The PDK used here is IHP SG13G2 with a modified .lib file: the timing, capacitance and power values were changed, while the .lef, .gds and wire RC files are unchanged. All results below are for the modified .lib, and differ from what the original PDK gives.

===== src/rtl/pulse_train_monitor.sv =====
// Measures pulse count, period and high time of each burst on an asynchronous
// PWM line, and strobes burst_done once the line has stayed quiet long enough.
module pulse_train_monitor #(
  parameter int CNT_W        = 26,
  parameter int PCNT_W       = 16,
  parameter int IDLE_TIMEOUT = 100000
) (
  input  logic              sys_clk,
  input  logic              sys_rst,
  input  logic              pwm_in,
  input  logic              clr,
  output logic              busy,
  output logic [PCNT_W-1:0] pulse_cnt,
  output logic [CNT_W-1:0]  period,
  output logic [CNT_W-1:0]  high_time,
  output logic              burst_done
);

  typedef enum logic {IDLE, ACTIVE} state_t;

  localparam logic [CNT_W-1:0] IDLE_LIM  = CNT_W'(IDLE_TIMEOUT);
  localparam logic [CNT_W-1:0] IDLE_LAST = CNT_W'(IDLE_TIMEOUT - 1);

  function automatic logic [CNT_W-1:0] sat_inc_cnt(input logic [CNT_W-1:0] v);
    return (v == '1) ? v : v + CNT_W'(1);
  endfunction

  function automatic logic [PCNT_W-1:0] sat_inc_pcnt(input logic [PCNT_W-1:0] v);
    return (v == '1) ? v : v + PCNT_W'(1);
  endfunction

  state_t              state_q, state_d;
  logic [2:0]          sync_q, sync_d;
  logic [CNT_W-1:0]    edge_tmr_q, edge_tmr_d;
  logic [CNT_W-1:0]    idle_tmr_q, idle_tmr_d;
  logic [PCNT_W-1:0]   pulse_cnt_q, pulse_cnt_d;
  logic [CNT_W-1:0]    period_q, period_d;
  logic [CNT_W-1:0]    high_time_q, high_time_d;
  logic                burst_done_q, burst_done_d;
  logic                rise, fall;

  // sync_q[0..1] is the two-flop synchronizer, sync_q[2] the edge-detect delay
  always_comb begin
    sync_d = {sync_q[1:0], pwm_in};
    rise   = sync_q[1] & ~sync_q[2];
    fall   = ~sync_q[1] & sync_q[2];
  end

  always_comb begin
    state_d      = state_q;
    pulse_cnt_d  = pulse_cnt_q;
    period_d     = period_q;
    high_time_d  = high_time_q;
    burst_done_d = 1'b0;
    edge_tmr_d   = rise ? CNT_W'(1) : sat_inc_cnt(edge_tmr_q);
    if (rise || fall)
      idle_tmr_d = '0;
    else if (idle_tmr_q >= IDLE_LIM)
      idle_tmr_d = IDLE_LIM;
    else
      idle_tmr_d = idle_tmr_q + CNT_W'(1);

    unique case (state_q)
      IDLE: begin
        if (rise) begin
          state_d     = ACTIVE;
          pulse_cnt_d = PCNT_W'(1);
          period_d    = '0;
          high_time_d = '0;
        end
      end
      ACTIVE: begin
        if (rise) begin
          period_d    = edge_tmr_q;
          pulse_cnt_d = sat_inc_pcnt(pulse_cnt_q);
        end else if (fall) begin
          high_time_d = edge_tmr_q;
        end else if (idle_tmr_q == IDLE_LAST) begin
          burst_done_d = 1'b1;
          state_d      = IDLE;
        end
      end
      default: state_d = IDLE;
    endcase

    // clr wipes everything except the synchronizer, so a coincident rise is lost
    if (clr) begin
      state_d      = IDLE;
      pulse_cnt_d  = '0;
      period_d     = '0;
      high_time_d  = '0;
      burst_done_d = 1'b0;
      edge_tmr_d   = '0;
      idle_tmr_d   = '0;
    end
  end

  always_ff @(posedge sys_clk) begin
    if (sys_rst) begin
      state_q      <= IDLE;
      sync_q       <= '0;
      edge_tmr_q   <= '0;
      idle_tmr_q   <= '0;
      pulse_cnt_q  <= '0;
      period_q     <= '0;
      high_time_q  <= '0;
      burst_done_q <= 1'b0;
    end else begin
      state_q      <= state_d;
      sync_q       <= sync_d;
      edge_tmr_q   <= edge_tmr_d;
      idle_tmr_q   <= idle_tmr_d;
      pulse_cnt_q  <= pulse_cnt_d;
      period_q     <= period_d;
      high_time_q  <= high_time_d;
      burst_done_q <= burst_done_d;
    end
  end

  assign busy       = (state_q == ACTIVE);
  assign pulse_cnt  = pulse_cnt_q;
  assign period     = period_q;
  assign high_time  = high_time_q;
  assign burst_done = burst_done_q;

endmodule


===== config.mk =====
export PLATFORM = ihp-sg13g2
export DESIGN_NAME = pulse_train_monitor
export DESIGN_NICKNAME = d
export VERILOG_FILES = /design/src/rtl/pulse_train_monitor.sv
export SDC_FILE = /design/constraint.sdc
export NUM_CORES = 1
export LEC_CHECK = 0
export ABC_AREA = 1
export BUFFER_PORTS_ARGS = -buffer_cell sg13g2_buf_2
export CAP_MARGIN = 5
export CELL_PAD_IN_SITES_DETAIL_PLACEMENT = 2
export CELL_PAD_IN_SITES_GLOBAL_PLACEMENT = 2
export CORE_AREA = 35 35 202 205
export DETAILED_ROUTE_END_ITERATION = 7
export DIE_AREA = 0 0 237 240
export LIB_FILES = /design/modified/sg13g2_stdcell_typ_1p20V_25C.lib
export PLACE_DENSITY = 0.83
export SETUP_SLACK_MARGIN = 0.2
export SYNTH_ARGS = -nofsm -noshare
export SYNTH_HDL_FRONTEND = slang
export SYNTH_SLANG_ARGS = --single-unit

===== constraint.sdc =====
create_clock -name sys_clk -period 2.1 [get_ports sys_clk]
set_input_delay 0.21 -clock sys_clk [delete_from_list [all_inputs] [get_ports sys_clk]]
set_output_delay 0.21 -clock sys_clk [all_outputs]
set_load 0.01 [all_outputs]

===== ihp-sg13g2_excerpts/config.mk =====
# From ihp-sg13g2/config.mk (excerpt)
# The design's config.mk overrides what is set with ?=.
export DONT_USE_CELLS += \
sg13g2_lgcp_1 \
sg13g2_sighold \
sg13g2_slgcp_1 \
sg13g2_dfrbp_2
export CORE_MARGIN ?= 17.5
export PLACE_DENSITY ?= 0.65
export MIN_ROUTING_LAYER    ?= Metal2
export MAX_ROUTING_LAYER    ?= Metal5

===== ihp-sg13g2_excerpts/tech.lef =====
# From ihp-sg13g2/lef/sg13g2_tech.lef (excerpt)
LAYER Metal2
  TYPE ROUTING ;
  DIRECTION VERTICAL ;
  PITCH 0.48 ;
  WIDTH 0.20 ;
END Metal2
LAYER Metal3
  TYPE ROUTING ;
  DIRECTION HORIZONTAL ;
  PITCH 0.42 ;
  WIDTH 0.20 ;
END Metal3
LAYER Metal4
  TYPE ROUTING ;
  DIRECTION VERTICAL ;
  PITCH 0.48 ;
  WIDTH 0.20 ;
END Metal4
LAYER Metal5
  TYPE ROUTING ;
  DIRECTION HORIZONTAL ;
  PITCH 0.42 ;
  WIDTH 0.20 ;
END Metal5
# From ihp-sg13g2/lef/sg13g2_stdcell.lef (excerpt)
SITE CoreSite
  CLASS CORE ;
  SIZE 0.48 BY 3.78 ;
END CoreSite

===== ihp-sg13g2_excerpts/setRC.tcl =====
# From ihp-sg13g2/setRC.tcl (excerpt)
# Resistance in kohm and capacitance in pF, per um of wire. Final timing uses extracted values instead.
set_layer_rc -layer Metal2 -resistance 2.53519E-03 -capacitance 1.69121E-04
set_layer_rc -layer Metal3 -resistance 1.54329E-03 -capacitance 1.82832E-04
set_layer_rc -layer Metal4 -resistance 6.31424E-04 -capacitance 1.66454E-04
set_layer_rc -layer Metal5 -resistance 6.84051E-04 -capacitance 8.57431E-05
set_wire_rc -signal -resistance 2.07259E-03 -capacitance 1.73072E-04
set_wire_rc -clock -resistance 2.48603E-03 -capacitance 1.44812E-04

===== ihp-sg13g2_excerpts/modified/cells.lib =====
/* modified .lib: these are not the original PDK's values */
/* An excerpt, not the whole library; the values are the modified ones that the flow read. Cells:
   for some kinds of gate, the type with the most instances after synthesis (run 1). Some cells of
   the worst setup path after synthesis (run 1) are included. Delay tables are given for some arcs
   of that path, cut to the rows and columns near its slews and loads. The other tables are samples,
   cut to their first index points. Other cells, attributes and tables are omitted. */
/* /design/modified/sg13g2_stdcell_typ_1p20V_25C.lib (modified) */
library (sg13g2_stdcell_typ_1p20V_25C) {
  delay_model : table_lookup;
  capacitive_load_unit (1,pf);
  leakage_power_unit : "1pW";
  time_unit : "1ns";
  voltage_unit : "1V";
  nom_voltage : 1.2;
  power_lut_template (POWER_7x7ds1) {
    variable_1 : input_transition_time;
    variable_2 : total_output_net_capacitance;
  }
  lu_table_template (TIMING_DELAY_7x7ds1) {
    variable_1 : input_net_transition;
    variable_2 : total_output_net_capacitance;
  }
  power_lut_template (passive_POWER_7x1ds1) {
    variable_1 : input_transition_time;
  }
  cell (sg13g2_a22oi_1) {
    area : 10.8486;
    cell_leakage_power : 180.525;
    pin (Y) {
      direction : "output";
      function : "!((A1*A2)+(B1*B2))";
      timing () {
        related_pin : "A1";
        timing_sense : negative_unate;
        timing_type : combinational;
        cell_rise (TIMING_DELAY_7x7ds1) {
          index_1 ("0.0186, 0.0966, 0.174");
          index_2 ("0.001, 0.0234, 0.039");
          values ( \
            "0.0789499, 0.270903, 0.402582", \
            "0.119761, 0.31953, 0.451753", \
            "0.14403, 0.360005, 0.493411" \
          );
        }
      }
    }
    pin (A1) {
      direction : "input";
      capacitance : 0.00316568;
    }
    pin (A2) {
      direction : "input";
      capacitance : 0.0031576;
    }
    pin (B1) {
      direction : "input";
      capacitance : 0.00309863;
    }
    pin (B2) {
      direction : "input";
      capacitance : 0.0030757;
    }
  }
  cell (sg13g2_and2_1) {
    area : 9.072;
    cell_leakage_power : 255.955;
    pin (X) {
      direction : "output";
      function : "(A*B)";
      timing () {
        related_pin : "A";
        timing_sense : positive_unate;
        timing_type : combinational;
        cell_rise (TIMING_DELAY_7x7ds1) {
          index_1 ("0.0186, 0.0966");
          index_2 ("0.001, 0.0234, 0.039");
          values ( \
            "0.0775681, 0.158046, 0.209178", \
            "0.11523, 0.196847, 0.24789" \
          );
        }
      }
    }
    pin (A) {
      direction : "input";
      capacitance : 0.00261884;
    }
    pin (B) {
      direction : "input";
      capacitance : 0.0026122;
    }
  }
  cell (sg13g2_buf_1) {
    area : 7.2576;
    cell_leakage_power : 161.063;
    pin (X) {
      direction : "output";
      function : "A";
    }
    pin (A) {
      direction : "input";
      capacitance : 0.00244446;
    }
  }
  cell (sg13g2_buf_8) {
    area : 23.5872;
    pin (X) {
      direction : "output";
      function : "A";
      timing () {
        related_pin : "A";
        timing_sense : positive_unate;
        timing_type : combinational;
        cell_rise (TIMING_DELAY_7x7ds1) {
          index_1 ("0.0966, 0.174");
          index_2 ("0.001, 0.1872, 0.312");
          values ( \
            "0.101173, 0.181111, 0.228326", \
            "0.127738, 0.209796, 0.25691" \
          );
        }
      }
    }
    pin (A) {
      direction : "input";
      capacitance : 0.00925104;
    }
  }
  cell (sg13g2_dfrbpq_1) {
    area : 48.9888;
    cell_leakage_power : 581.988;
    pin (Q) {
      direction : "output";
      function : "IQ";
      timing () {
        related_pin : "CLK";
        timing_sense : non_unate;
        timing_type : rising_edge;
        cell_rise (TIMING_DELAY_7x7ds1) {
          index_1 ("0.0186, 0.0966");
          index_2 ("0.001, 0.0234, 0.039");
          values ( \
            "0.229779, 0.325687, 0.389362", \
            "0.285008, 0.381762, 0.445607" \
          );
        }
      }
    }
    pin (CLK) {
      direction : "input";
      capacitance : 0.00329592;
      internal_power () {
        rise_power (passive_POWER_7x1ds1) {
          index_1 ("0.0186, 0.0966");
          values ( \
            "0.00773276, 0.00746235" \
          );
        }
      }
    }
    pin (D) {
      direction : "input";
      capacitance : 0.00168935;
    }
    pin (RESET_B) {
      direction : "input";
      capacitance : 0.00605313;
    }
    ff (IQ,IQN) {
      clear : "RESET_B'";
      clocked_on : "CLK";
      next_state : "D";
    }
  }
  cell (sg13g2_inv_1) {
    area : 5.4432;
    cell_leakage_power : 107.735;
    pin (Y) {
      direction : "output";
      function : "!(A)";
      timing () {
        related_pin : "A";
        timing_sense : negative_unate;
        timing_type : combinational;
        cell_rise (TIMING_DELAY_7x7ds1) {
          index_1 ("0.0186, 0.0966");
          index_2 ("0.001, 0.0234");
          values ( \
            "0.0366052, 0.151116", \
            "0.0709035, 0.226735" \
          );
        }
      }
    }
    pin (A) {
      direction : "input";
      capacitance : 0.00344094;
    }
  }
  cell (sg13g2_nand2_1) {
    area : 7.2576;
    cell_leakage_power : 101.557;
    pin (Y) {
      direction : "output";
      function : "!(A*B)";
      internal_power () {
        related_pin : "B";
        rise_power (POWER_7x7ds1) {
          index_1 ("0.0186, 0.0966, 0.174");
          index_2 ("0.001, 0.0234");
          values ( \
            "0.00224424, 0.00241398", \
            "0.00206872, 0.00225736", \
            "0.00220257, 0.00218641" \
          );
        }
      }
    }
    pin (A) {
      direction : "input";
      capacitance : 0.0026262;
    }
    pin (B) {
      direction : "input";
      capacitance : 0.00271009;
    }
  }
  cell (sg13g2_nand3_1) {
    area : 9.072;
    pin (Y) {
      direction : "output";
      function : "!(A*B*C)";
      timing () {
        related_pin : "A";
        timing_sense : negative_unate;
        timing_type : combinational;
        cell_fall (TIMING_DELAY_7x7ds1) {
          index_1 ("0.0966, 0.174, 0.3294");
          index_2 ("0.001, 0.0234");
          values ( \
            "0.0687264, 0.21491", \
            "0.0847769, 0.249806", \
            "0.107065, 0.308095" \
          );
        }
      }
      timing () {
        related_pin : "B";
        timing_sense : negative_unate;
        timing_type : combinational;
        cell_fall (TIMING_DELAY_7x7ds1) {
          index_1 ("0.0966, 0.174");
          index_2 ("0.001, 0.0234");
          values ( \
            "0.0785079, 0.220834", \
            "0.0954725, 0.252065" \
          );
        }
      }
    }
    pin (A) {
      direction : "input";
      capacitance : 0.00262059;
    }
    pin (B) {
      direction : "input";
      capacitance : 0.00273864;
    }
    pin (C) {
      direction : "input";
      capacitance : 0.00271104;
    }
  }
  cell (sg13g2_nor2_1) {
    area : 7.2576;
    cell_leakage_power : 114.434;
    pin (Y) {
      direction : "output";
      function : "!(A+B)";
      internal_power () {
        related_pin : "B";
        rise_power (POWER_7x7ds1) {
          index_1 ("0.0186, 0.0966, 0.174");
          index_2 ("0.001, 0.0234, 0.039");
          values ( \
            "0.00201821, 0.00239569, 0.00239796", \
            "0.00194284, 0.00216684, 0.00219893", \
            "0.00208206, 0.00214686, 0.00216406" \
          );
        }
      }
    }
    pin (A) {
      direction : "input";
      capacitance : 0.00264539;
    }
    pin (B) {
      direction : "input";
      capacitance : 0.00253958;
    }
  }
  cell (sg13g2_nor2_2) {
    area : 10.8864;
    pin (Y) {
      direction : "output";
      function : "!(A+B)";
      timing () {
        related_pin : "B";
        timing_sense : negative_unate;
        timing_type : combinational;
        cell_rise (TIMING_DELAY_7x7ds1) {
          index_1 ("0.0186, 0.0966, 0.174");
          index_2 ("0.001, 0.0234");
          values ( \
            "0.0304397, 0.0973309", \
            "0.0505532, 0.130577", \
            "0.0609031, 0.158381" \
          );
        }
      }
    }
    pin (A) {
      direction : "input";
      capacitance : 0.00504889;
    }
    pin (B) {
      direction : "input";
      capacitance : 0.00487576;
    }
  }
  cell (sg13g2_nor3_2) {
    area : 16.3296;
    pin (Y) {
      direction : "output";
      function : "!(A+B+C)";
      timing () {
        related_pin : "C";
        timing_sense : negative_unate;
        timing_type : combinational;
        cell_rise (TIMING_DELAY_7x7ds1) {
          index_1 ("0.0186, 0.0966, 0.174, 0.3294, 0.6408");
          index_2 ("0.001, 0.0468");
          values ( \
            "0.0453719, 0.248455", \
            "0.0681369, 0.277182", \
            "0.0821153, 0.307179", \
            "0.10132, 0.365352", \
            "0.129074, 0.46051" \
          );
        }
      }
    }
    pin (A) {
      direction : "input";
      capacitance : 0.00501093;
    }
    pin (B) {
      direction : "input";
      capacitance : 0.00500407;
    }
    pin (C) {
      direction : "input";
      capacitance : 0.00484751;
    }
  }
  cell (sg13g2_o21ai_1) {
    area : 9.072;
    cell_leakage_power : 262.145;
    pin (Y) {
      direction : "output";
      function : "!((A1+A2)*B1)";
      timing () {
        related_pin : "A1";
        timing_sense : negative_unate;
        timing_type : combinational;
        cell_rise (TIMING_DELAY_7x7ds1) {
          index_1 ("0.0186, 0.0966");
          index_2 ("0.001, 0.0234, 0.039");
          values ( \
            "0.10962, 0.366748, 0.542814", \
            "0.156371, 0.419892, 0.596422" \
          );
        }
      }
    }
    pin (A1) {
      direction : "input";
      capacitance : 0.00441673;
    }
    pin (A2) {
      direction : "input";
      capacitance : 0.00437619;
    }
    pin (B1) {
      direction : "input";
      capacitance : 0.00420462;
    }
  }
  cell (sg13g2_tiehi) {
    area : 7.2576;
    cell_leakage_power : 78.9699;
    pin (L_HI) {
      direction : "output";
      function : "1";
    }
  }
  cell (sg13g2_xnor2_1) {
    area : 14.5152;
    cell_leakage_power : 317.47;
    pin (Y) {
      direction : "output";
      function : "!(A^B)";
      timing () {
        related_pin : "A";
        timing_sense : non_unate;
        timing_type : combinational;
        cell_rise (TIMING_DELAY_7x7ds1) {
          index_1 ("0.0186, 0.0966, 0.174");
          index_2 ("0.001, 0.0234");
          values ( \
            "0.0919294, 0.315041", \
            "0.138475, 0.369405", \
            "0.16739, 0.41636" \
          );
        }
      }
    }
    pin (A) {
      direction : "input";
      capacitance : 0.00719589;
    }
    pin (B) {
      direction : "input";
      capacitance : 0.00651304;
    }
  }
}

(results with the modified .lib)
* Word-level counts from Yosys, hierarchy flattened
Index checks and enable logic that the tools add are counted.
** Word-level totals
- Register bits after elaboration :: 125
- Logic and storage cells :: 56
** Cells by class
- Order comparisons :: 1
- Bitwise operators :: 5
- Multiplexer cells :: 19
- Equality and inequality tests :: 9
- Reduce and logical (&&, ||, !) cells :: 9
- Add/subtract/negate cells :: 3
** Operator list (count)
- 26-bit two-way mux :: 4
- 26-bit one-hot mux with 2 select lines :: 2
- 26-bit by 1-bit adder with 26-bit output (second input constant) :: 2
- 16-bit two-way mux :: 3
- 16-bit one-hot mux with 2 select lines :: 1
- 26-bit by 17-bit equality test with 1-bit output (second input constant) :: 1
- 26-bit equality test (second input constant) :: 1
- 26-bit by 17-bit greater-or-equal comparator with 1-bit output (second input constant) :: 1
- 17-bit two-way mux :: 1
- 16-bit by 1-bit adder with 16-bit output (second input constant) :: 1
- 16-bit equality test (second input constant) :: 1
- 2-bit != test (second input constant) :: 4
- 1-bit two-way mux :: 7
- 3-bit AND reduction :: 2
- 3-bit OR reduction :: 2
- 5-bit OR reduction :: 1
- 2-bit by 1-bit != test with 1-bit output (second input constant) :: 2
- 4-bit OR reduction :: 1
- 1-bit NOT :: 3
- 1-bit AND :: 2
- 1-bit one-hot mux with 2 select lines :: 1
- 2-bit AND reduction :: 1
- 2-bit OR reduction :: 1
- 1-bit logical OR :: 1

* Logic depth before layout (Yosys ltp)
Gate-level depths: netlist (run 1).
- Depth after elaboration :: 5
- Depth in mapped cells :: 11

* Worst setup path after synthesis (run 1)
No wires, ideal clock.
- Kind :: register to register
- Start :: reg edge_tmr_q[1]
- End :: reg edge_tmr_q[11]
- Required time :: 1.920 ns
- Arrival :: 1.414 ns
- Setup time :: 0.180 ns
- Path slack :: 0.506 ns
- Clock period less this slack :: 1.594 ns
- Cell stages (with the launch flop) :: 11
- Path through :: dfrbpq_1 nand3_1 nor3_2 nand4_1 nor3_2 nand3_1 nor3_2 buf_8 buf_16 nor2_1 nor2_2
** Between the ends
- Longest elaborated chain between the ends :: 1
- Elaborated cells between the ends (all ways) :: 2
- Those cells by class :: add/sub: 1; eq/ne: 1
** RTL lines
- start: declaration :: RTL line 34 : logic [CNT_W-1:0] edge_tmr_q, edge_tmr_d;
- start signal: assignment :: RTL line 111 : edge_tmr_q <= edge_tmr_d;
- 26-bit by 1-bit adder with 26-bit output or 26-bit equality test (tied branches) :: RTL line 25 : return (v == '1) ? v : v + CNT_W'(1);
Parallel ways exist; a longest one is shown, timed or not.
A chain may end at the register's enable or synchronous reset.

* Worst setup path in the final report (run 1)
- Start :: reg edge_tmr_q[15]
- End :: reg edge_tmr_q[18]
The elaborated chain is that of the path after synthesis.

* Use of the excerpt's cells after synthesis (run 1)
** Instances and area
- dfrbpq_1 :: count 125, area of all instances 6123.6 sq um
- nor2_1 :: count 125, area of all instances 907.2 sq um
- nand2_1 :: count 81, area of all instances 587.9 sq um
- inv_1 :: count 60, area of all instances 326.6 sq um
- o21ai_1 :: count 27, area of all instances 244.9 sq um
- a22oi_1 :: count 26, area of all instances 282.1 sq um
- nand3_1 :: count 24, area of all instances 217.7 sq um
- buf_1 :: count 14, area of all instances 101.6 sq um
- xnor2_1 :: count 13, area of all instances 188.7 sq um
- nor2_2 :: count 11, area of all instances 119.8 sq um
- nor3_2 :: count 7, area of all instances 114.3 sq um
- and2_1 :: count 2, area of all instances 18.1 sq um
- buf_8 :: count 1, area of all instances 23.6 sq um
- tiehi :: count 1, area of all instances 7.3 sq um
- other types (16) :: count 115, area of all instances 1124.9 sq um
- total :: count 632, area of all instances 10388.3 sq um

* Cell delays on the worst setup path before layout (run 1)
No wires, ideal clock.
** Start of the path
- Kind :: register to register
- Launch clock arrival :: 0.0000 ns
** Arcs
- dfrbpq_1 :: timing arc CLK->Q, transitions rise->rise, input slew 0.0000 ns, fanout 6, output load 0.0216 pF, arc delay 0.3048 ns, arrival at the output 0.3048 ns
- nand3_1 :: timing arc B->Y, transitions rise->fall, input slew 0.1417 ns, fanout 3, output load 0.0137 pF, arc delay 0.1735 ns, arrival at the output 0.4783 ns
- nor3_2 :: timing arc C->Y, transitions fall->rise, input slew 0.1479 ns, fanout 2, output load 0.0092 pF, arc delay 0.1166 ns, arrival at the output 0.5950 ns
- nand4_1 :: timing arc A->Y, transitions rise->fall, input slew 0.1091 ns, fanout 3, output load 0.0146 pF, arc delay 0.1984 ns, arrival at the output 0.7934 ns
- nor3_2 :: timing arc C->Y, transitions fall->rise, input slew 0.1967 ns, fanout 5, output load 0.0133 pF, arc delay 0.1469 ns, arrival at the output 0.9403 ns
- nand3_1 :: timing arc A->Y, transitions rise->fall, input slew 0.1386 ns, fanout 1, output load 0.0047 pF, arc delay 0.1032 ns, arrival at the output 1.0435 ns
- nor3_2 :: timing arc C->Y, transitions fall->rise, input slew 0.0819 ns, fanout 1, output load 0.0094 pF, arc delay 0.1020 ns, arrival at the output 1.1455 ns
- buf_8 :: timing arc A->X, transitions rise->rise, input slew 0.1012 ns, fanout 10, output load 0.0422 pF, arc delay 0.1204 ns, arrival at the output 1.2660 ns
- buf_16 :: timing arc A->X, transitions rise->rise, input slew 0.0407 ns, fanout 10, output load 0.0260 pF, arc delay 0.0773 ns, arrival at the output 1.3433 ns
- nor2_1 :: timing arc B->Y, transitions rise->fall, input slew 0.0232 ns, fanout 1, output load 0.0048 pF, arc delay 0.0315 ns, arrival at the output 1.3748 ns
- nor2_2 :: timing arc B->Y, transitions fall->rise, input slew 0.0444 ns, fanout 1, output load 0.0017 pF, arc delay 0.0392 ns, arrival at the output 1.4140 ns
** End of the path
- Arrival :: 1.4140 ns
- Required time :: 1.9202 ns
- Path slack :: 0.5062 ns

(results with the modified .lib)
==> results of run 1 <==
[cell usage in the layout (no fill, tap or decap)]
| master | n |
|---|---|
| sg13g2_tiehi | 125 |
| sg13g2_nor2_1 | 124 |
| sg13g2_dfrbpq_1 | 123 |
| sg13g2_nand2_1 | 80 |
| sg13g2_buf_2 | 76 |
| sg13g2_inv_1 | 58 |
| sg13g2_buf_1 | 58 |
| sg13g2_nor3_1 | 38 |
| sg13g2_buf_8 | 33 |
| sg13g2_o21ai_1 | 27 |
| sg13g2_a22oi_1 | 26 |
| sg13g2_nand3_1 | 24 |
| sg13g2_a21oi_1 | 23 |
| sg13g2_nor2b_1 | 20 |
| sg13g2_buf_16 | 16 |
| sg13g2_xnor2_1 | 13 |
| sg13g2_nor2_2 | 12 |
| sg13g2_tielo | 9 |
| sg13g2_nor3_2 | 8 |
| sg13g2_inv_2 | 6 |
| sg13g2_nand4_1 | 6 |
| sg13g2_nand2b_1 | 3 |
| sg13g2_nor4_1 | 3 |
| sg13g2_nor2b_2 | 3 |
| sg13g2_buf_4 | 3 |
| sg13g2_and2_1 | 2 |
| sg13g2_dfrbpq_2 | 2 |
| sg13g2_dlygate4sd3_1 | 2 |
| sg13g2_inv_4 | 1 |
| sg13g2_xor2_1 | 1 |
| sg13g2_a21oi_2 | 1 |
| sg13g2_nand2_2 | 1 |
| sg13g2_and3_1 | 1 |
| sg13g2_a21o_1 | 1 |
[worst max-delay path, cell delays in order, from the launching register on]
cell	delay (ns)
sg13g2_dfrbpq_1	0.34
sg13g2_inv_1	0.16
sg13g2_nor2_1	0.18
sg13g2_nand2_1	0.14
sg13g2_nor3_2	0.18
sg13g2_nand3_1	0.13
sg13g2_nor2b_1	0.13
sg13g2_nand3_1	0.10
sg13g2_buf_4	0.12
sg13g2_nand2_1	0.05
sg13g2_nand2_1	0.05
sg13g2_nor2b_1	0.08
[final cells by class]
type                       count  area [sq um]  share of cell area [%]
tie                          134           973                    7.04
multi-input combinational    417          3660                    26.5
clock inverter                 3          16.3                   0.118
clock buffer                  49          1500                    10.9
inverter                      62           354                    2.56
sequential                   125          6130                    44.3
timing repair buffer         139          1190                    8.59
[per-stage QoR]
step | hold WS [ns] | total power, uW
2_1_floorplan | 0.280 | 2370
5_1_grt | 0.123 | 5210
3_5_place_dp | 0.359 | 2400
3_3_place_gp | 0.344 | 2400
4_1_cts | 0.113 | 5070
6_report | 0.134 | 5040
[metal layers]
| layer | routed length [um] | vias up | part of all wire, % | GRT usage, % |
|---|---|---|---|---|
| Metal5 | 0 | - | 0 | 0 |
| Metal3 | 10400 | 33 | 41 | 8.81 |
| Metal2 | 14800 | 2237 | 58 | 15.5 |
| Metal4 | 369 | 0 | 1.4 | 0 |
| Metal1 | - | 2624 | - | - |
[cell families (layout without fill, tap and decap cells)]
group	Yosys count	count (layout)	share of synthesized area, %
and+or+nand+nor	325	325	25.8
DFF	125	125	58.9
buffers and inverters	88	253	5.85
AOI/OAI and AO/OA	78	78	7.34
xor gates and xnor gates	14	14	1.96
other	2	134	0.140
[registers in the layout, summed over array words and instances, names as in the netlist]
register and count:
pulse_cnt 16, idle_tmr_q 26, high_time 26, edge_tmr_q 26, sync_q 3, period 26
busy 1, burst_done 1
[path summary, 6_finish.rpt]
kind                       start              to  slack [ns]
setup reg to reg  edge_tmr_q[15]  edge_tmr_q[18]        0.28
setup / recovery  edge_tmr_q[15]  edge_tmr_q[18]        0.28
hold / removal               clr    pulse_cnt[0]        0.13
hold reg to reg        sync_q[0]       sync_q[1]        0.36
[power groups by stage]
stage / sequential [uW] / clock [uW] / combinational (uW)
final: 2280 / 2650 / 114
after global routing: 2280 / 2800 / 132
after detailed placement: 2290 / 0 / 106
after CTS: 2280 / 2680 / 109
after floorplan: 2290 / 0 / 72.8
after global placement: 2290 / 0 / 103
[timing repair]
item	4_1_cts	5_1_grt
gates resized for setup	2	11
endpoints found under the setup margin	14	45
setup buffers	3	15
pin swaps	1	6
hold endpoints to repair	3	0
hold buffers	2	0
==> impl_metrics.xml, run 1 <==
<?xml version="1.0" encoding="UTF-8"?>
<metrics>
  <group name="drt">
    <metric name="remaining_drc_errors" unit="">0</metric>
    <metric name="ant_nets" unit="">0</metric>
    <metric name="viasPerCell" unit="">5.27</metric>
    <metric name="final_wirelength" unit="um">25600</metric>
    <metric name="dr.first_iter.drc_count" unit="">190</metric>
    <metric name="drt_first_pass_iters" unit="">4</metric>
    <metric name="wire_per_inst" unit="um">27.5</metric>
    <metric name="via_count" unit="">4894</metric>
  </group>
  <group name="status">
    <metric name="violations_in_the_final_reports" unit="">max-fanout violations</metric>
    <metric name="run_status" unit="">complete, but fails checks</metric>
  </group>
  <group name="clock_tree">
    <metric name="sink_count" unit="">125</metric>
    <metric name="root_buffer" unit="">sg13g2_buf_8</metric>
    <metric name="ctsHtreeMaxLevel" unit="">5</metric>
    <metric name="clk_transition_reported_paths" unit="ns">0.03</metric>
    <metric name="cts_tree" unit="">done</metric>
    <metric name="clk_latency" unit="ns">0.42</metric>
    <metric name="clk_path_buf_depth" unit="">3</metric>
    <metric name="numCtsBuffers" unit="">49</metric>
  </group>
  <group name="power">
    <metric name="power_report.internal_total" unit="uW">3950</metric>
    <metric name="p_sw" unit="uW">1090</metric>
    <metric name="total_leakage_power" unit="uW">1.25</metric>
    <metric name="power.clock.fraction" unit="%">52.6</metric>
    <metric name="power.share.switching" unit="%">21.7</metric>
    <metric name="comb_power_share" unit="%">2.3</metric>
    <metric name="power.density_cell_area" unit="nW/um^2">365</metric>
    <metric name="seq_power_share" unit="%">45.2</metric>
    <metric name="vdd.ir_drop.worst" unit="mV">10.5</metric>
  </group>
  <group name="critical_path">
    <metric name="worst-r2r-cell-count" unit="">11</metric>
    <metric name="path_max_fanout" unit="">5</metric>
    <metric name="path_class" unit="">register to register</metric>
    <metric name="timing.critical_path.from_type" unit="">register</metric>
    <metric name="arrival" unit="ns">2.07</metric>
    <metric name="critPathCaptureType" unit="">register</metric>
    <metric name="crit_required" unit="ns">2.35</metric>
  </group>
  <group name="yosys">
    <metric name="warning_count_from_the_yosys_run" unit="">1</metric>
    <metric name="synth_area" unit="sq um">10400</metric>
    <metric name="yosysSeqAreaShare" unit="%">58.9</metric>
    <metric name="postSynthCellCount" unit="">632</metric>
    <metric name="synthTopCellsByArea" unit="">sg13g2_dfrbpq_1 (59%), sg13g2_nor2_1 (8.7%), sg13g2_nand2_1 (5.7%)</metric>
    <metric name="flip_flop_and_latch_count_after_synthesis" unit="">125</metric>
    <metric name="postSynth.topFlopCell" unit="">sg13g2_dfrbpq_1</metric>
    <metric name="avgSynthCellArea" unit="sq um">16.4</metric>
    <metric name="synth_largest_type_area_fraction" unit="%">58.9</metric>
    <metric name="synthTopCellsByCount" unit="">sg13g2_dfrbpq_1 (125), sg13g2_nor2_1 (125), sg13g2_nand2_1 (81), sg13g2_inv_1 (60), sg13g2_nor3_1 (39)</metric>
    <metric name="netlist-cell-type-count" unit="">30</metric>
    <metric name="netlist.top_cell.by_area" unit="">sg13g2_dfrbpq_1</metric>
  </group>
  <group name="place">
    <metric name="dp_slack" unit="ns">0.0957</metric>
    <metric name="post_dp_cell_area" unit="sq um">12100</metric>
    <metric name="gp_routability_congestion" unit="">0.526</metric>
    <metric name="port-buffer-count" unit="">73</metric>
    <metric name="place.detailed.instances" unit="">857</metric>
    <metric name="hpwlAfterDp" unit="um">19100</metric>
  </group>
  <group name="timing">
    <metric name="setup_viol" unit="">0</metric>
    <metric name="final.setup.worst_slack" unit="ns">0.278</metric>
    <metric name="rsz0062_at_grt" unit="">yes</metric>
    <metric name="fin_skew" unit="ns">0.00714</metric>
    <metric name="max_slew.worst_pin.slew" unit="ns">0.322</metric>
    <metric name="timing_max_transition_violations_final" unit="">0</metric>
    <metric name="min_period_over_period" unit="%">86.8</metric>
    <metric name="number_of_max_fanout_violations_in_the_final_report" unit="">1</metric>
    <metric name="fmaxAchievable" unit="MHz">549</metric>
    <metric name="tns" unit="ns">0</metric>
    <metric name="finalHoldViolations" unit="">0</metric>
    <metric name="timing.max_slew.rel_slack" unit="%">87.2</metric>
    <metric name="period_needed" unit="ns">1.82</metric>
  </group>
  <group name="min_path">
    <metric name="holdPathStages" unit="">5</metric>
    <metric name="min_path_type" unit="">primary input to register</metric>
  </group>
  <group name="cells_and_area">
    <metric name="layout-area-overhead-vs-synth" unit="%">33.0</metric>
    <metric name="fill_cells" unit="">1770</metric>
    <metric name="net_count_final" unit="">932</metric>
    <metric name="layout.core_utilization" unit="%">49.9</metric>
    <metric name="insertedDiodeCount" unit="">0</metric>
    <metric name="stdcell_count" unit="">929</metric>
    <metric name="layout.cell_area.non_filler" unit="sq um">13800</metric>
    <metric name="drive_above_1_share" unit="%">17.4</metric>
  </group>
  <group name="global_routing">
    <metric name="antenna_found_initial" unit="">0</metric>
    <metric name="grt_overflow_total" unit="">0</metric>
    <metric name="grt_pass1_vias" unit="">5346</metric>
    <metric name="grt_pass1_wl" unit="um">38100</metric>
    <metric name="track_usage" unit="%">5.93</metric>
    <metric name="grt_start_max_net_pins" unit="">17</metric>
  </group>
  <group name="run">
    <metric name="timing.max_cap.violations" unit="">0</metric>
  </group>
  <group name="floorplan">
    <metric name="initial_core_util" unit="%">37.5</metric>
    <metric name="die_area" unit="sq um">56900</metric>
    <metric name="floorplan.die.width" unit="um">237</metric>
    <metric name="fp.coreArea" unit="sq um">27700</metric>
    <metric name="floorplan.io_pins" unit="">74</metric>
    <metric name="die_y" unit="um">240</metric>
    <metric name="num_rows" unit="">44</metric>
    <metric name="tap-cell-count" unit="">0</metric>
  </group>
</metrics>
(Power assumes the default switching activity.)
==> run 2: changes to the inputs <==
- CORE_AREA: 35 35 202 205 -> 35 35 187 221
- DIE_AREA: 0 0 237 240 -> 0 0 222 256
(results with the modified .lib)
==> run 2 against run 1 <==
  * The run still ends with max-fanout violations unresolved
  * Cell count shrank 1.6%
  * Clock power barely moved
  * Sequential cell count unchanged
  * Largest cell class unchanged
==> impl_metrics.xml, run 2 (same netlist as run 1, synthesis figures left out) <==
<?xml version="1.0" encoding="UTF-8"?>
<metrics>
  <group name="clock_tree">
    <metric name="numCtsBuffers" unit="">49</metric>
    <metric name="sink_count" unit="">125</metric>
    <metric name="root_buffer" unit="">sg13g2_buf_8</metric>
    <metric name="clk_latency" unit="ns">0.42</metric>
    <metric name="cts_tree" unit="">done</metric>
    <metric name="ctsHtreeMaxLevel" unit="">5</metric>
    <metric name="clk_transition_reported_paths" unit="ns">0.03</metric>
    <metric name="clk_path_buf_depth" unit="">3</metric>
  </group>
  <group name="timing">
    <metric name="setup_viol" unit="">0</metric>
    <metric name="finalHoldViolations" unit="">0</metric>
    <metric name="max_slew.worst_pin.slew" unit="ns">0.406</metric>
    <metric name="timing.max_slew.rel_slack" unit="%">83.8</metric>
    <metric name="number_of_max_fanout_violations_in_the_final_report" unit="">1</metric>
    <metric name="min_period_over_period" unit="%">84.2</metric>
    <metric name="rsz0062_at_grt" unit="">yes</metric>
    <metric name="tns" unit="ns">0</metric>
    <metric name="fin_skew" unit="ns">0.00743</metric>
    <metric name="period_needed" unit="ns">1.77</metric>
    <metric name="fmaxAchievable" unit="MHz">566</metric>
    <metric name="timing_max_transition_violations_final" unit="">0</metric>
  </group>
  <group name="critical_path">
    <metric name="path_class" unit="">register to register</metric>
    <metric name="path_max_fanout" unit="">8</metric>
    <metric name="critPathCaptureType" unit="">register</metric>
    <metric name="crit_required" unit="ns">2.32</metric>
    <metric name="timing.critical_path.from_type" unit="">register</metric>
    <metric name="arrival" unit="ns">1.99</metric>
  </group>
  <group name="cells_and_area">
    <metric name="mostFrequentLayoutCells" unit="">sg13g2_tiehi (125), sg13g2_nor2_1 (123), sg13g2_dfrbpq_1 (121), sg13g2_nand2_1 (81), sg13g2_buf_2 (75)</metric>
    <metric name="multiInputGateArea" unit="sq um">3670</metric>
    <metric name="layout-area-overhead-vs-synth" unit="%">32.1</metric>
    <metric name="layout.core_utilization" unit="%">49.9</metric>
    <metric name="insertedDiodeCount" unit="">0</metric>
    <metric name="drive_above_1_share" unit="%">18.3</metric>
    <metric name="final-seq-area" unit="sq um">6130</metric>
    <metric name="final_common_cell" unit="">sg13g2_tiehi</metric>
    <metric name="fill_cells" unit="">1766</metric>
    <metric name="layout.cell_area.non_filler" unit="sq um">13700</metric>
    <metric name="net_count_final" unit="">917</metric>
  </group>
  <group name="floorplan">
    <metric name="floorplan.die.width" unit="um">222</metric>
    <metric name="die_area" unit="sq um">56800</metric>
    <metric name="fp.coreArea" unit="sq um">27500</metric>
    <metric name="die_y" unit="um">256</metric>
    <metric name="tap-cell-count" unit="">0</metric>
    <metric name="floorplan.io_pins" unit="">74</metric>
    <metric name="initial_core_util" unit="%">37.8</metric>
    <metric name="num_rows" unit="">48</metric>
  </group>
  <group name="global_routing">
    <metric name="grt_overflow_total" unit="">0</metric>
    <metric name="grtUsagemetal2" unit="%">16.0</metric>
    <metric name="grt_use_metal4" unit="%">0</metric>
    <metric name="grt_start_max_net_pins" unit="">17</metric>
    <metric name="antenna_found_initial" unit="">0</metric>
    <metric name="grt_pass1_vias" unit="">5346</metric>
    <metric name="grt_pass1_wl" unit="um">38200</metric>
    <metric name="track_usage" unit="%">5.90</metric>
    <metric name="metal3_usage" unit="%">8.34</metric>
    <metric name="grt_busiest_layer" unit="">Metal2</metric>
  </group>
  <group name="place">
    <metric name="gp_routability_congestion" unit="">0.507</metric>
    <metric name="hpwlAfterDp" unit="um">19100</metric>
    <metric name="post_dp_cell_area" unit="sq um">12000</metric>
    <metric name="port-buffer-count" unit="">73</metric>
  </group>
  <group name="drt">
    <metric name="viasPerCell" unit="">5.24</metric>
    <metric name="ant_nets" unit="">0</metric>
    <metric name="drt_first_pass_iters" unit="">4</metric>
    <metric name="dr.first_iter.drc_count" unit="">228</metric>
    <metric name="wire_per_inst" unit="um">27.1</metric>
    <metric name="final_wirelength" unit="um">24800</metric>
    <metric name="remaining_drc_errors" unit="">0</metric>
    <metric name="via_count" unit="">4786</metric>
  </group>
  <group name="min_path">
    <metric name="min_path_type" unit="">primary input to register</metric>
  </group>
  <group name="run">
    <metric name="timing.max_cap.violations" unit="">0</metric>
  </group>
  <group name="power">
    <metric name="power_report.internal_total" unit="uW">3950</metric>
    <metric name="total_leakage_power" unit="uW">1.24</metric>
    <metric name="power.clock.fraction" unit="%">52.6</metric>
    <metric name="vdd.ir_drop.worst" unit="mV">9.53</metric>
    <metric name="power.share.switching" unit="%">21.6</metric>
    <metric name="p_sw" unit="uW">1080</metric>
    <metric name="power.density_cell_area" unit="nW/um^2">367</metric>
    <metric name="seq_power_share" unit="%">45.2</metric>
    <metric name="comb_power_share" unit="%">2.2</metric>
  </group>
  <group name="status">
    <metric name="violations_in_the_final_reports" unit="">max-fanout violations</metric>
    <metric name="run_status" unit="">complete, but fails checks</metric>
  </group>
</metrics>
==> run 2: cell count changes in the layout (fill, tap and decap cells not counted), sizes merged <==
cell / before / now
buf: 186 / 171
==> run 2: worst paths after layout <==
kind / start / end / slack, ns / cells after the start
worst max-delay path: sync_q[1] / high_time[21] / 0.33 / 8
worst min-delay path: clr / pulse_cnt[0] / 0.05 / 4
worst max register to register: sync_q[1] / high_time[21] / 0.33 / 8
worst min register to register: sync_q[0] / sync_q[1] / 0.35 / 1
==> run 2: critical path, stage by stage (launching register included) <==
cell	delay, ns
sg13g2_dfrbpq_1	0.25
sg13g2_inv_1	0.11
sg13g2_nand2_1	0.13
sg13g2_nor2_1	0.13
sg13g2_buf_1	0.22
sg13g2_buf_2	0.22
sg13g2_buf_1	0.23
sg13g2_a22oi_1	0.20
sg13g2_nor2_1	0.10
==> run 2: power groups by stage <==
stage | Combinational (uW) | Clock, uW | Sequential, uW
final | 111 | 2650 | 2280
after global routing | 127 | 2800 | 2280
after CTS | 106 | 2680 | 2280
after detailed placement | 103 | 0 | 2290
after global placement | 101 | 0 | 2290
after floorplan | 72.8 | 0 | 2290
==> run 2: per-layer routing <==
| layer | vias up | wire length [um] |
|---|---|---|
| Metal1 | 2589 | - |
| Metal5 | - | 0 |
| Metal4 | 0 | 87 |
| Metal3 | 20 | 9680 |
| Metal2 | 2177 | 15000 |
==> run 2: metrics by stage <==
step	setup slack (ns)	hold WS, ns	power, uW	instances
4_1_cts	0.215	0.0305	5060	908
3_5_place_dp	0.0792	0.342	2400	851
6_report	0.333	0.0457	5030	914
3_3_place_gp	0.224	0.345	2390	851
5_1_grt	0.191	0.0418	5200	914
2_1_floorplan	0.506	0.280	2370	764
==> run 2: cell type report <==
cell class / count / share of cell area (%)
Clock buffer: 49 / 11.0
Inverter: 62 / 2.59
Timing Repair Buffer: 124 / 7.85
Multi-Input combinational cell: 417 / 26.7
Tie cell: 134 / 7.09
Sequential cell: 125 / 44.7
Clock inverter: 3 / 0.119
==> run 2: repair_timing <==
| action | 4_1_cts | 5_1_grt |
|---|---|---|
| endpoints found under the hold margin | 3 | 0 |
| pin swaps | 2 | 5 |
| setup buffers | 3 | 6 |
| hold buffers | 2 | 0 |
| resized for setup | 2 | 17 |
| endpoints found under the setup margin | 19 | 33 |
